<file path="config.mk">
export PLATFORM = ihp-sg13g2
export DESIGN_NAME = phy_rx_deserializador_flat
export DESIGN_NICKNAME = d
export VERILOG_FILES = /design/src/rtl/phy_rx_deserializador_if.sv /design/src/rtl/phy_rx_deserializador.sv /design/src/flat_wrapper.sv
export SDC_FILE = /design/constraint.sdc
export NUM_CORES = 1
export LEC_CHECK = 0
export BUFFER_PORTS_ARGS = -buffer_cell sg13g2_buf_2
export CORE_MARGIN = 18
export CORE_UTILIZATION = 61
export CTS_BUF_LIST = sg13g2_buf_2 sg13g2_buf_4 sg13g2_buf_8
export DETAILED_ROUTE_END_ITERATION = 6
export GPL_TIMING_DRIVEN = 0
export PLACE_DENSITY_LB_ADDON = 0.12
export SLEW_MARGIN = 15
export SYNTH_ARGS = -nofsm -noshare
export SYNTH_HDL_FRONTEND = slang
export SYNTH_SLANG_ARGS = --single-unit
</file>
<file path="constraint.sdc">
create_clock -name clk_32f -period 2.3 [get_ports clk_32f]
set_input_delay 0.115 -clock clk_32f [delete_from_list [all_inputs] [get_ports clk_32f]]
set_output_delay 0.115 -clock clk_32f [all_outputs]
set_load 0.05 [all_outputs]
</file>
<file path="src/rtl/phy_rx_deserializador_if.sv">
// Parallel-side bundle of the PHY receive lane: serial bit in, assembled words
// and lane status out. The deserializer is the master of the parallel outputs.
interface phy_rx_deserializador_if;
   logic        data_in;
   logic [31:0] data_output;
   logic        valid_out;
   logic        active;
   logic        error;

   modport master (
      input  data_in,
      output data_output,
      output valid_out,
      output active,
      output error
   );

   modport slave (
      output data_in,
      input  data_output,
      input  valid_out,
      input  active,
      input  error
   );
endinterface

</file>
<file path="src/rtl/phy_rx_deserializador.sv">
// PHY serial receive: bit-level comma hunt, byte alignment/lock on BC_COUNT
// aligned commas, then MSB-first byte packing into 32-bit words.
module phy_rx_deserializador #(
   parameter int unsigned BC_COUNT = 4,
   parameter logic [7:0]  BC_BYTE  = 8'hBC
) (
   input  logic                           clk_32f,
   input  logic                           reset,
   phy_rx_deserializador_if.master        lane
);

   localparam int unsigned BCW = $clog2(BC_COUNT + 1);

   typedef enum logic [1:0] {
      HUNT   = 2'd0,
      ALIGN  = 2'd1,
      LOCKED = 2'd2
   } state_t;

   state_t          r_state;
   logic [7:0]      r_sr;
   logic [2:0]      r_bit_cnt;
   logic [BCW-1:0]  r_bc_cnt;
   logic [1:0]      r_byte_idx;
   logic [23:0]     r_partial;
   logic [31:0]     r_data_output;
   logic            r_valid;
   logic            r_active;
   logic            r_error;

   state_t          w_next_state;
   logic [2:0]      w_next_bit_cnt;
   logic [BCW-1:0]  w_next_bc_cnt;
   logic [BCW-1:0]  w_bc_inc;
   logic [1:0]      w_next_byte_idx;
   logic [23:0]     w_next_partial;
   logic [31:0]     w_next_data;
   logic            w_next_valid;
   logic            w_next_active;
   logic            w_next_error;
   logic [7:0]      w_cur;
   logic            w_is_bc;
   logic            w_boundary;

   // Candidate byte including the bit being sampled this cycle
   assign w_cur      = {r_sr[6:0], lane.data_in};
   assign w_is_bc    = (w_cur == BC_BYTE);
   assign w_boundary = (r_bit_cnt == 3'd7);
   assign w_bc_inc   = r_bc_cnt + BCW'(1);

   always_ff @(posedge clk_32f) begin
      if (reset) begin
         r_state       <= HUNT;
         r_sr          <= 8'h00;
         r_bit_cnt     <= 3'd0;
         r_bc_cnt      <= '0;
         r_byte_idx    <= 2'd0;
         r_partial     <= 24'h0;
         r_data_output <= 32'h0;
         r_valid       <= 1'b0;
         r_active      <= 1'b0;
         r_error       <= 1'b0;
      end else begin
         r_state       <= w_next_state;
         r_sr          <= w_cur;
         r_bit_cnt     <= w_next_bit_cnt;
         r_bc_cnt      <= w_next_bc_cnt;
         r_byte_idx    <= w_next_byte_idx;
         r_partial     <= w_next_partial;
         r_data_output <= w_next_data;
         r_valid       <= w_next_valid;
         r_active      <= w_next_active;
         r_error       <= w_next_error;
      end
   end

   // Next state, counters and output pulses
   always_comb begin
      w_next_state    = r_state;
      w_next_bit_cnt  = r_bit_cnt + 3'd1;
      w_next_bc_cnt   = r_bc_cnt;
      w_next_byte_idx = r_byte_idx;
      w_next_partial  = r_partial;
      w_next_data     = r_data_output;
      w_next_valid    = 1'b0;
      w_next_error    = 1'b0;

      case (r_state)
         HUNT: begin
            if (w_is_bc) begin
               w_next_bit_cnt = 3'd0;
               w_next_bc_cnt  = BCW'(1);
               w_next_state   = (BC_COUNT == 1) ? LOCKED : ALIGN;
            end
         end
         ALIGN: begin
            if (w_boundary) begin
               if (w_is_bc) begin
                  w_next_bc_cnt = w_bc_inc;
                  if (w_bc_inc == BCW'(BC_COUNT)) begin
                     w_next_state = LOCKED;
                  end
               end else begin
                  w_next_bc_cnt = '0;
                  w_next_state  = HUNT;
               end
            end
         end
         LOCKED: begin
            if (w_boundary) begin
               if (w_is_bc) begin
                  // Idle comma: a half-built word cannot be completed
                  if (r_byte_idx != 2'd0) begin
                     w_next_byte_idx = 2'd0;
                     w_next_error    = 1'b1;
                  end
               end else if (r_byte_idx == 2'd3) begin
                  w_next_data     = {r_partial, w_cur};
                  w_next_valid    = 1'b1;
                  w_next_byte_idx = 2'd0;
               end else begin
                  w_next_partial  = {r_partial[15:0], w_cur};
                  w_next_byte_idx = r_byte_idx + 2'd1;
               end
            end
         end
         default: begin
            w_next_state = HUNT;
         end
      endcase

      w_next_active = (w_next_state == LOCKED);
   end

   assign lane.data_output = r_data_output;
   assign lane.valid_out   = r_valid;
   assign lane.active      = r_active;
   assign lane.error       = r_error;

endmodule

</file>
<file path="src/flat_wrapper.sv">
// flat-port wrapper written by rule: the top's interface ports become plain ports
module phy_rx_deserializador_flat 
#(
   parameter int unsigned BC_COUNT = 4,
   parameter logic [7:0]  BC_BYTE  = 8'hBC
)
  (clk_32f, reset, lane_data_in, lane_data_output, lane_valid_out, lane_active, lane_error);
  phy_rx_deserializador_if lane_i ();
  input  logic clk_32f;
  input  logic reset;
  input wire logic [$bits(lane_i.data_in)-1:0] lane_data_in;
  output wire logic [$bits(lane_i.data_output)-1:0] lane_data_output;
  output wire logic [$bits(lane_i.valid_out)-1:0] lane_valid_out;
  output wire logic [$bits(lane_i.active)-1:0] lane_active;
  output wire logic [$bits(lane_i.error)-1:0] lane_error;
  assign lane_i.data_in = lane_data_in;
  assign lane_data_output = lane_i.data_output;
  assign lane_valid_out = lane_i.valid_out;
  assign lane_active = lane_i.active;
  assign lane_error = lane_i.error;
  phy_rx_deserializador #(.BC_COUNT(BC_COUNT), .BC_BYTE(BC_BYTE)) u_core (.clk_32f(clk_32f), .reset(reset), .lane(lane_i));
endmodule
</file>
==> results of run 1 <==
## path summary, 6_finish.rpt
path | startpoint | end | slack [ps] | cells past startpoint
worst max-delay path | u_core.r_bit_cnt[0] | u_core.lane.data_output[6] | 720 | 9
worst min register to register | u_core.r_bit_cnt[0] | u_core.r_bit_cnt[0] | 290 | 1
worst max register to register | u_core.r_bit_cnt[0] | u_core.lane.data_output[6] | 720 | 9
worst min-delay path | u_core.r_bit_cnt[0] | u_core.r_bit_cnt[0] | 290 | 1
## cells in the mapped netlist
library cell  count  area, µm²
buf_1             9       65.3
a22oi_1           2       21.7
tiehi             1       7.26
xor2_1            1       14.5
nand3b_1          1       12.7
dfrbpq_1         75       3670
buf_4             5       72.6
nor2_1            9       65.3
and4_1            1       14.5
nand2b_1          1       9.07
and3_1            1       12.7
nand2_2          30        327
xnor2_1           1       14.5
o21ai_1           5       45.4
mux2_2            1       20.0
a21oi_2          30        435
and2_1            4       36.3
inv_1             3       16.3
a21oi_1          31        281
buf_8             6        142
nand2_1          88        639
nor4_1            2       21.8
a21o_1            1       12.7
nor3_2            1       16.3
nor3_1            4       36.3
nand3_1           4       36.3
nand4_1           4       43.5
or2_1             1       9.07
buf_2             4       36.3
nor2b_1          10       90.7
nand2b_2          1       14.5
## cell families (layout without fill, tap and decap cells)
family          after synthesis  after routing
compound gates               69             69
mux                           1              1
buf+inv                      27            105
other cells                   1             75
simple gates                162            162
flops                        75             75
xor+xnor                      2              2
## per-stage QoR
| stage | instance area, µm² | setup WS (ps) | power [mW] | hold slack [ps] | std cells |
|---|---|---|---|---|---|
| final | 7690 | 721 | 2.69 | 288 | 489 |
| after global routing | 7690 | 596 | 2.76 | 308 | 489 |
| after CTS | 7690 | 705 | 2.70 | 292 | 489 |
| after detailed placement | 7240 | 730 | 1.83 | 283 | 465 |
| after global placement | 7110 | 1010 | 1.83 | 275 | 447 |
| after floorplan | 6780 | 1040 | 1.82 | 205 | 411 |
## sequential cells by signal, summed over array words and instances (netlist names)
| signal | count |
|---|---|
| u_core.r_state | 2 |
| u_core.r_sr | 7 |
| u_core.lane.data_output | 32 |
| u_core.lane.error | 1 |
| u_core.r_byte_idx | 2 |
| u_core.r_bc_cnt | 3 |
| u_core.r_bit_cnt | 3 |
| u_core.lane.valid_out | 1 |
| u_core.r_partial | 24 |
## layout make-up
class	count	area, µm²	share of cell area, %
sequential	75	3670	47.8
multi-input combinational	234	2230	29.0
tie	75	544	7.08
timing repair buffer	56	490	6.37
clock buffer	17	392	5.10
buffer	24	316	4.11
clock inverter	5	27.2	0.354
inverter	3	16.3	0.212
## worst max-delay path: stages (launching register included)
cell and delay (ps):
dfrbpq_1 210, nand3_1 90, buf_4 110, or2_1 110, buf_4 80, nor3_2 270
buf_8 160, buf_1 240, nand2_2 110, a21oi_2 70
## routing by layer
metal / wire length [µm] / vias to the layer above / track usage [%]
Metal1: - / 1398 / -
Metal2: 5660 / 1095 / 20.4
Metal3: 4040 / 54 / 11.5
Metal4: 259 / 0 / 0
Metal5: 0 / - / 0
## report_power, final
group,total (mW),switching [mW],internal [mW]
sequential,1.78,0.00390,1.77
combinational,0.0458,0.0346,0.0112
clock,0.865,0.334,0.530
total,2.69,0.373,2.31
## what timing repair did
action | in CTS | in global routing
resized for setup | 0 | 0
hold buffers | 2 | 0
hold endpoints to repair | 5 | 0
==> results.md, run 1 <==
Power:
- The maximum vdd ir drop is around 2600 µV.
- The analysis attributes to cell leakage a power of 182 nW.
- Dividing total power by cell area gives a power density of 349 mW/mm².

Detailed routing:
- After detailed routing, the number of remaining DRC violations is 0.
- The wire length per cell is 20.4 µm.
- In this run, the number of DRC markers left after iteration 0 of detailed routing was around 180.
- The detail-routed via count per cell is around 5.2.
- The first detailed-routing pass ran for 4 iterations.
- The number of routed nets with antenna violations is 0.
- The routed wire length is about 10000 µm.
- The count of vias placed by the detailed router is ~2,500.

Synth:
- The number of synthesized register bits is 75.
- A synthesized cell averages ~19 µm².
- The synthesized netlist occupies a cell area of 0.00624 mm².
- The share of the synthesized netlist area taken by xor and xnor gates is less than 1%.
- Measured against the total synthesized area, the mux share comes to less than 1%.
- In this run, distinct cell masters in the synthesized netlist total 31.
- The share of the synthesized area in compound gates (AO/OA/AOI/OAI) is ~13%.
- After synthesis, the largest family of logic cells by area is simple AND/OR/NAND/NOR gates.
- The cell count after synthesis came out at between 300 and 400.
- Summing the sequential cell areas from Yosys gives between 50% and 60% of the chip area.
- For this run, the number of Yosys warnings is 1.
- The synthesized netlist devotes roughly 22% of its cell area to simple gates.

STA:
- The number of max-fanout violations in the final report came to 1.
- The clock arrives with between 4 and 5 ps of skew.
- Setup repair after global routing left no endpoint under its margin.
- The count of final hold-check violations is 0.
- Setup violations remaining at the end of the flow were counted as 0.
- The maximum frequency from static timing analysis is 633 MHz.
- The number of pins with negative max-slew slack in the final report came to 0.
- The slew of the pin with the lowest slew margin is approximately 320 ps.
- In the finished design, the share of the clock period the worst path needs comes to 68.7%.
- The routed design could run at a clock period as short as 1580 ps.
- In this run the tightest slew margin relative to its limit is between 80% and 90%.
- For the final routed database, the setup TNS stands at 0 ps.

Global routing:
- The via count of the first global-routing pass is approximately 2,800.
- Summed over all layers, the global routing overflow is 0.
- The number of antenna violations at the first check in global routing is 0.
- The total routing usage reported by global routing is slightly below 8%.
- The first global-routing pass estimated around 17,000 µm of wire.
- The largest net degree at the start of global routing is 17.

Placed design:
- The final HPWL from detailed placement is between 7000 and 8000 µm.
- The final RePlAce weighted congestion is about 0.46.
- Input and output buffers added on the ports amount to 36.

Finish:
- Relative to the synthesized area, the layout overhead comes to 23.2%.
- Cells fill roughly 78% of the core in the end.
- The count of inserted antenna diode cells is 0.
- In the layout the commonest cells are 88 x nand2_1, 75 x dfrbpq_1, 75 x tiehi, 40 x buf_2, 31 x a21oi_1.
- The most frequent standard cell in the layout excluding fill and tap cells is nand2_1.
- At the end of the flow, the number of nets in the layout was ~490.
- The fraction of final layout cells with drive strength greater than 1 is a little over a quarter.
- The fill cell instance count of the final layout is about 420.

Critical path:
- The kind of end point of the critical path is a flip-flop.
- The required time at the worst-slack endpoint is approximately 2500 ps.
- STA puts the critical path data arrival time at 1780 ps.
- The type of the worst setup path is flip-flop to flip-flop.
- In this run the worst path has a maximum fanout of 8.
- The element type at the critical path start is a flip-flop.

Clock tree:
- The H-tree depth is 4.
- After clock tree synthesis, the clock-pin slew on the worst setup and hold paths is approximately 30 ps.
- The clock sink count is 75.
- The root buffer cell is buf_4.
- The CTS tree is built.
- TritonCTS created 17 clock buffers.
- Clock latency on the worst-skew pair, taken at its later pin, is 330 ps.
- Post-CTS timing repair inserted 0 buffers for setup.
- The maximum buffer depth of the clock tree is 2.

Floorplanning:
- In this run the vertical extent of the chip is around 140 µm.
- The effective utilization at floorplan is 63.0%.
- The flow inserted 0 tap cells.
- The standard-cell row count is 26.
- For this design the top-level I/O count stands at 38.
- In this run the horizontal extent of the chip is between 100 and 150 µm.
- The area of the core is between 0.009 and 0.01 mm².
- The full die area is 0.0188 mm².

Run status:
- The flow ran to the end, but the final reports show violations.
- The checks that failed: max-fanout violations.

Run:
- The number of maximum-capacitance constraint violations is 0.

Hold path:
- The worst min-delay path category is flip-flop to flip-flop.
(Power assumes the default switching activity.)
==> run 2, diff against run 1 <==
Settings changed: CORE_UTILIZATION 61 to 59.
Clock period 2.3 ns to 1.5 ns, I/O delays scaled along.
==> run 2 against run 1 <==
  * The flow still finishes with violations (max-fanout violations)
  * Sequential cell count unchanged
  * Core utilization is 0.59 points lower
  * Critical path type unchanged
  * Worst setup slack got worse by 580 ps
==> results.md, run 2 (synthesis results as in run 1) <==
Clock tree:
- Clock-pin slew was measured on the worst setup and hold paths at roughly 30 ps.
- The CTS tree is built.
- The longest clock path from root to sink contains 2 buffers.
- The CTS buffer count is 17.
- The H-tree depth is 4.
- The root buffer cell chosen for the clock tree is buf_4.
- Clock latency on the worst-skew pair, taken at its later pin, is about 330 ps.
- The tree built by TritonCTS fans out to between 70 and 80 sinks.

Global routing:
- The via count of the first global-routing pass is 2,716.
- The first-pass GRT wire length is around 16,000 µm.
- The number of antenna violations at the first check in global routing is 0.
- The total global routing overflow is 0.
- Global routing consumed, over all layers together, around 7.5% of the routing resources.
- Entering global routing, the biggest net connects 17 pins.

Run:
- The number of maximum-capacitance constraint violations is 0.

Run status:
- The flow ran to the end, but the final reports show violations.
- The final reports fail on max-fanout violations.

Finish:
- The number of nets in the finished design is ~490.
- The area growth from synthesis to layout is 24.0%.
- The post-layout utilization of the core is slightly below 80%.
- The register with the most flip-flops in the layout has 32 of them.
- The most frequent standard cell in the layout excluding fill and tap cells is nand2_1.
- The layout has roughly 420 filler cells.
- The number of antenna diodes in the final layout is 0.
- With fillers left out, the area of the finished cells amounts to a little under 0.008 mm².
- In the layout the commonest cells are 88 x nand2_1, 75 x dfrbpq_1, 75 x tiehi, 46 x buf_2, 31 x a21oi_1.
- The fraction of final layout cells with drive strength greater than 1 is around 28%.

STA:
- Setup violations remaining at the end of the flow were counted as 0.
- The final critical-path required period is around 1400 ps.
- At the pin with the least slew margin, the transition time is ~240 ps.
- The setup clock skew after layout is around 3 ps.
- The number of pins with negative max-slew slack in the final report is 0.
- In this run the tightest slew margin relative to its limit is around 90%.
- Of the available clock period, the critical path in the final layout requires about nine tenths.
- The count of final hold-check violations is 0.
- Setup repair after global routing left no endpoint under its margin.
- The number of max-fanout violations in the final report came to 1.
- Static timing analysis puts the maximum clock frequency at approximately 730 MHz.

Detailed routing:
- The number of DRC markers after the initial detailed-route iteration is about 150.
- Dividing the detail-routed via count by the number of cells gives approximately 5.
- For this block, the via count after detailed routing is 2,532.
- The count of nets left with antenna violations once routing finished came out at 0.
- Before antenna repair, the detailed router went through 5 iterations.
- The routed wire length is 9800 µm.
- The post-detailed-route DRC marker count is 0.
- The wire length per cell is approximately 20 µm.

Power:
- The post-layout total power is 4.12 mW.
- The leakage power of the design is around 190 nW.
- For this design the ratio of total power to cell area is 532 mW/mm².
- Across the VDD grid, the largest voltage drop is around 9500 µV.

Critical path:
- The most critical setup path has its startpoint at u_core.r_sr[6].
- The element type at the critical path start is a flip-flop.
- The number of cell instances on the worst register-to-register path is 9.
- The endpoint of the worst register-to-register path is u_core.lane.data_output[28].
- The top fanout value on the critical path is 8.
- The worst flop-to-flop path startpoint is u_core.r_sr[6].
- The reg2reg setup slack is between 100 and 150 ps.
- The type of the worst setup path is flip-flop to flip-flop.
- The worst setup path is captured at a flip-flop.
- STA puts the critical path data arrival time at 1560 ps.
- At the worst endpoint, the required time is ~1700 ps.
- Following the worst setup path forward leads to its endpoint at u_core.lane.data_output[28].

Floorplanning:
- The height of the die is ~140 µm.
- The effective utilization at floorplan is about 62%.
- The number of top-level pins is 38.
- For this floorplan the total number of well-tap instances is 0.
- The full die area is around 0.019 mm².
- In this run the standard cell core region covers ~0.01 mm².
- Row generation in the floorplan step produced 26 rows.
- The die boundary width is about 140 µm.

Placed design:
- The final HPWL from detailed placement is 7630 µm.
- The final RePlAce weighted congestion is between 0.4 and 0.5.
- The cell area reported after detailed placement is around 0.0072 mm².
- The count of buffers from port buffering is 36.

Hold path:
- The min-delay analysis places its worst path in the category flip-flop to flip-flop.
- The startpoint identified for the worst hold timing path is u_core.r_bit_cnt[0].
-- run 2: cell types whose count changed in the layout (fill, tap and decap cells not counted), sizes merged --
cell	delta
buf	+5
-- run 2: area by class of cell --
type,count,area (µm²),area share (%)
timing repair buffer,61,537,6.94
inverter,3,16.3,0.211
clock inverter,5,27.2,0.352
buffer,24,316,4.08
tie,75,544,7.03
sequential,75,3670,47.5
multi-input combinational,234,2230,28.9
clock buffer,17,392,5.06
-- run 2: where the power goes --
group,total (mW),internal [mW],switching (mW)
logic,0.0690,0.0171,0.0518
registers,2.72,2.72,0.00603
clock network,1.33,0.813,0.515
-- run 2: stage by stage --
step / hold slack, ps / setup WS, ps / TNS, ps / cells
after floorplan: 165 / 244 / 0 / 411
after global placement: 258 / 196 / 0 / 447
after detailed placement: 255 / -86.0 / -1570 / 465
after CTS: 289 / 66.6 / 0 / 493
after global routing: 274 / 12.0 / 0 / 494
final: 292 / 138 / 0 / 494
-- run 2: what timing repair did --
item / 4_1_cts / 5_1_grt
pin swaps: 2 / 1
setup buffers: 4 / 1
endpoints found under the hold margin: 5 / 0
gates resized for setup: 0 / 4
setup endpoints to repair: 27 / 39
hold buffers: 2 / 0
-- run 2: worst min-delay path by stage --
| stage | endpoint | slack [ps] | cells past startpoint |
|---|---|---|---|
| after floorplan | u_core.r_sr[0] | 170 | 1 |
| after global routing | u_core.r_sr[0] | 270 | 3 |
| final | u_core.r_bit_cnt[0] | 290 | 1 |
| after CTS | u_core.r_sr[0] | 290 | 3 |
| after global placement | u_core.r_sr[0] | 260 | 2 |
| after detailed placement | u_core.r_sr[0] | 260 | 2 |
-- run 2: critical path, cell delays in order, from the launching register on --
cell and delay (ps):
dfrbpq_1 210, nor2b_1 140, nand4_1 120, buf_2 120, nand4_1 50, buf_4 130
buf_8 80, buf_1 180, nand2_1 120, a21oi_2 80
-- run 2: per-layer routing --
metal	part of all wire [%]	up-vias	routed length [µm]	global-route usage (%)
Metal4	2.5	0	241	0.0969
Metal1	-	1402	-	-
Metal3	41	42	4040	11.2
Metal5	0	-	0	0
Metal2	56	1088	5510	19.8
==> run 3, diff against run 2 <==
Settings changed: BUFFER_PORTS_ARGS -buffer_cell sg13g2_buf_2 to unset, CORE_UTILIZATION 59 to 61, DONT_BUFFER_PORTS set to 1, REMOVE_ABC_BUFFERS set to 1.
==> run 3 against run 2 <==
  * The flow still finishes with violations (max-fanout violations)
  * Die area fell by 2.4%
  * Cell area fell by 4.7%
  * Combinational power barely moved
  * Worst hold slack got worse by 130 ps
==> results.md, run 3 (synthesis results as in run 1) <==
Run status:
- The flow ran to the end, but the final reports show violations.
- The final reports fail on max-fanout violations.

Detailed routing:
- The first detailed-routing pass ran for 4 iterations.
- The number of DRC markers after the initial detailed-route iteration is 169.
- For this block, the via count after detailed routing is between 2,000 and 2,500.
- The number of routed nets with antenna violations is 0.
- The post-detailed-route DRC marker count is 0.
- The routed wire length is between 9000 and 10,000 µm.
- In the routed layout, each cell is associated on average with a via count of between 5 and 6.
- The wire length per cell is about 22 µm.

Finish:
- With fillers left out, the area of the finished cells amounts to roughly 0.0074 mm².
- The final layout contains approximately 450 nets.
- The number of antenna diodes in the final layout is 0.
- In the layout the commonest cells are 88 x nand2_1, 75 x tiehi, 74 x dfrbpq_1, 31 x a21oi_1.
- The fill cell instance count of the final layout is between 400 and 500.
- The post-route netlist has around a fifth of its cells at a drive strength greater than 1.
- Relative to the synthesized area, the layout overhead comes to 18.2%.
- The register with the most flip-flops in the layout has 32 of them.
- The most frequent standard cell in the layout excluding fill and tap cells is nand2_1.

STA:
- The worst pin sits at a relative slew slack of between 80% and 90%.
- For this run, the top clock speed supported by timing is approximately 670 MHz.
- The final critical-path share of the clock period is about 100%.
- For the pin with the worst max-slew slack, the measured transition is about 250 ps.
- The number of setup violations in the final report is 0.
- The hold slack is 166 ps.
- The number of pins with negative max-slew slack in the final report is 0.
- The number of max-fanout violations in the final report is 2.
- The count of final hold-check violations is 0.
- The clock arrives with 2.37 ps of skew.
- Across all setup checks in the final design, the least slack found is about 1.3 ps.
- Subtracting the final worst setup slack from the clock period gives 1500 ps.

Power:
- In this run the static leakage power is about 200 nW.
- The share of total power dissipated in the clock network is 32.3%.
- The net switching component of the power is between 500 and 600 µW.
- The post-layout total power is roughly 4 mW.
- The internal power is between 3 and 4 mW.
- The fraction of power consumed by sequential logic is 66.1%.
- The power density over cell area is ~560 mW/mm².
- The maximum vdd ir drop is 4660 µV.
- The share of total power dissipated in combinational logic is 1.7%.
- In this run switching power makes up around 14% of total power.

Critical path:
- The top fanout value on the critical path is 5.
- The worst flop-to-flop path startpoint is u_core.r_sr[2].
- STA classifies the critical path endpoint as a flip-flop.
- In this run the worst setup path begins at u_core.r_sr[2].
- The data arrival at the endpoint of the critical path is about 1700 ps.
- The worst setup path is launched from a flip-flop.
- The type of the worst setup path is flip-flop to flip-flop.
- The required time at the worst-slack endpoint is roughly 1700 ps.

Clock tree:
- The H-tree depth is 4.
- The clock insertion delay at the later pin of the skew report is 340 ps.
- TritonCTS built the clock tree.
- The root buffer cell is buf_4.
- Counting the buffers created by CTS gives 17.
- The clock sink count is 75.
- The maximum buffer depth of the clock tree is 2.
- The clock transition at the registers of the reported paths is approximately 30 ps.

Hold path:
- The hold path startpoint is reset.
- The min-delay analysis places its worst path in the category input pin to flip-flop.

Floorplanning:
- The standard-cell row count is 26.
- During tapcell insertion the tool placed 0 well taps.
- The die covers about 0.019 mm².
- The die boundary width is approximately 140 µm.
- The height of the die is 137 µm.
- The area of the core is roughly 0.0099 mm².
- The effective utilization at floorplan is approximately 63%.
- The number of top-level pins is 38.

Placed design:
- The final HPWL from detailed placement is about 6400 µm.
- OpenSTA, run right after detailed placement, puts the worst setup slack at -126 ps.
- In this run the tool buffered the top-level ports with 0 buffer cells.
- At the end of routability-driven placement, the weighted congestion stood at approximately 0.47.
- After detailed placement, the total cell area comes to between 0.006 and 0.007 mm².

Global routing:
- The routing layer with the top usage in global route is Metal2.
- The largest net degree at the start of global routing is 73.
- The number of antenna violations at the first check in global routing is 0.
- The total routing usage reported by global routing is 7.48%.
- The Metal4 global-route usage is 0%.
- Global routing used approximately a fifth of the available Metal2 tracks.
- The Metal3 capacity usage during global routing is 11.1%.
- The total global routing overflow is 0.
- The first-pass GRT wire length is around 16,000 µm.
- The via count of the first global-routing pass came to around 2,600.

Run:
- Max-cap violations in this run came to 0.
## run 3: layout make-up
cell class,count,area [µm²],area share [%]
clock buffer,17,392,5.31
clock inverter,5,27.2,0.369
inverter,3,16.3,0.221
multi-input combinational,234,2240,30.4
sequential,75,3680,49.8
tie,75,544,7.38
timing repair buffer,38,477,6.47
## run 3: worst paths after layout
check	end	slack, ps	cells past startpoint
setup / recovery	u_core.r_bc_cnt[1]	1	7
hold reg to reg	u_core.lane.data_output[31]	290	2
setup reg to reg	u_core.r_bc_cnt[1]	1	7
hold / removal	u_core.r_byte_idx[1]	170	2
## run 3: what timing repair did
action / in CTS / in global routing
setup endpoints to repair: 27 / 44
setup buffers: 2 / 1
gates resized for setup: 2 / 10
hold buffers: 15 / 2
hold endpoints to repair: 75 / 61
pin swaps: 1 / 1
## run 3: per-stage QoR
| step | cells | setup TNS [ps] | utilization, % |
|---|---|---|---|
| floorplan | 387 | -12460 | - |
| global placement | 387 | -45600 | 65.3 |
| detailed placement | 405 | -2390 | 66.6 |
| CTS | 444 | 0 | 73.5 |
| global route | 447 | -278 | 74.5 |
| finish | 447 | 0 | 74.5 |
## run 3: power by group through the flow
| stage | Sequential (mW) | Clock [mW] | Combinational [mW] |
|---|---|---|---|
| finish | 2.72 | 1.33 | 0.0693 |
| CTS | 2.72 | 1.36 | 0.0393 |
| detailed placement | 2.75 | 0 | 0.0307 |
| floorplan | 2.75 | 0 | 0.0287 |
| global route | 2.72 | 1.45 | 0.0790 |
| global placement | 2.75 | 0 | 0.0298 |
## run 3: metal layers
metal	wire [µm]	vias to the layer above	share of wire, %
Metal3	4040	58	41
Metal5	0	-	0
Metal4	334	0	3.4
Metal2	5520	1118	56
Metal1	-	1312	-
## run 3: worst max-delay path, cell delays in order, from the launching register on
cell	delay (ps)
dfrbpq_1	230
and2_1	130
nand4_1	190
buf_2	150
o21ai_1	90
nand4_1	130
o21ai_1	70
dlygate4sd3_1	390
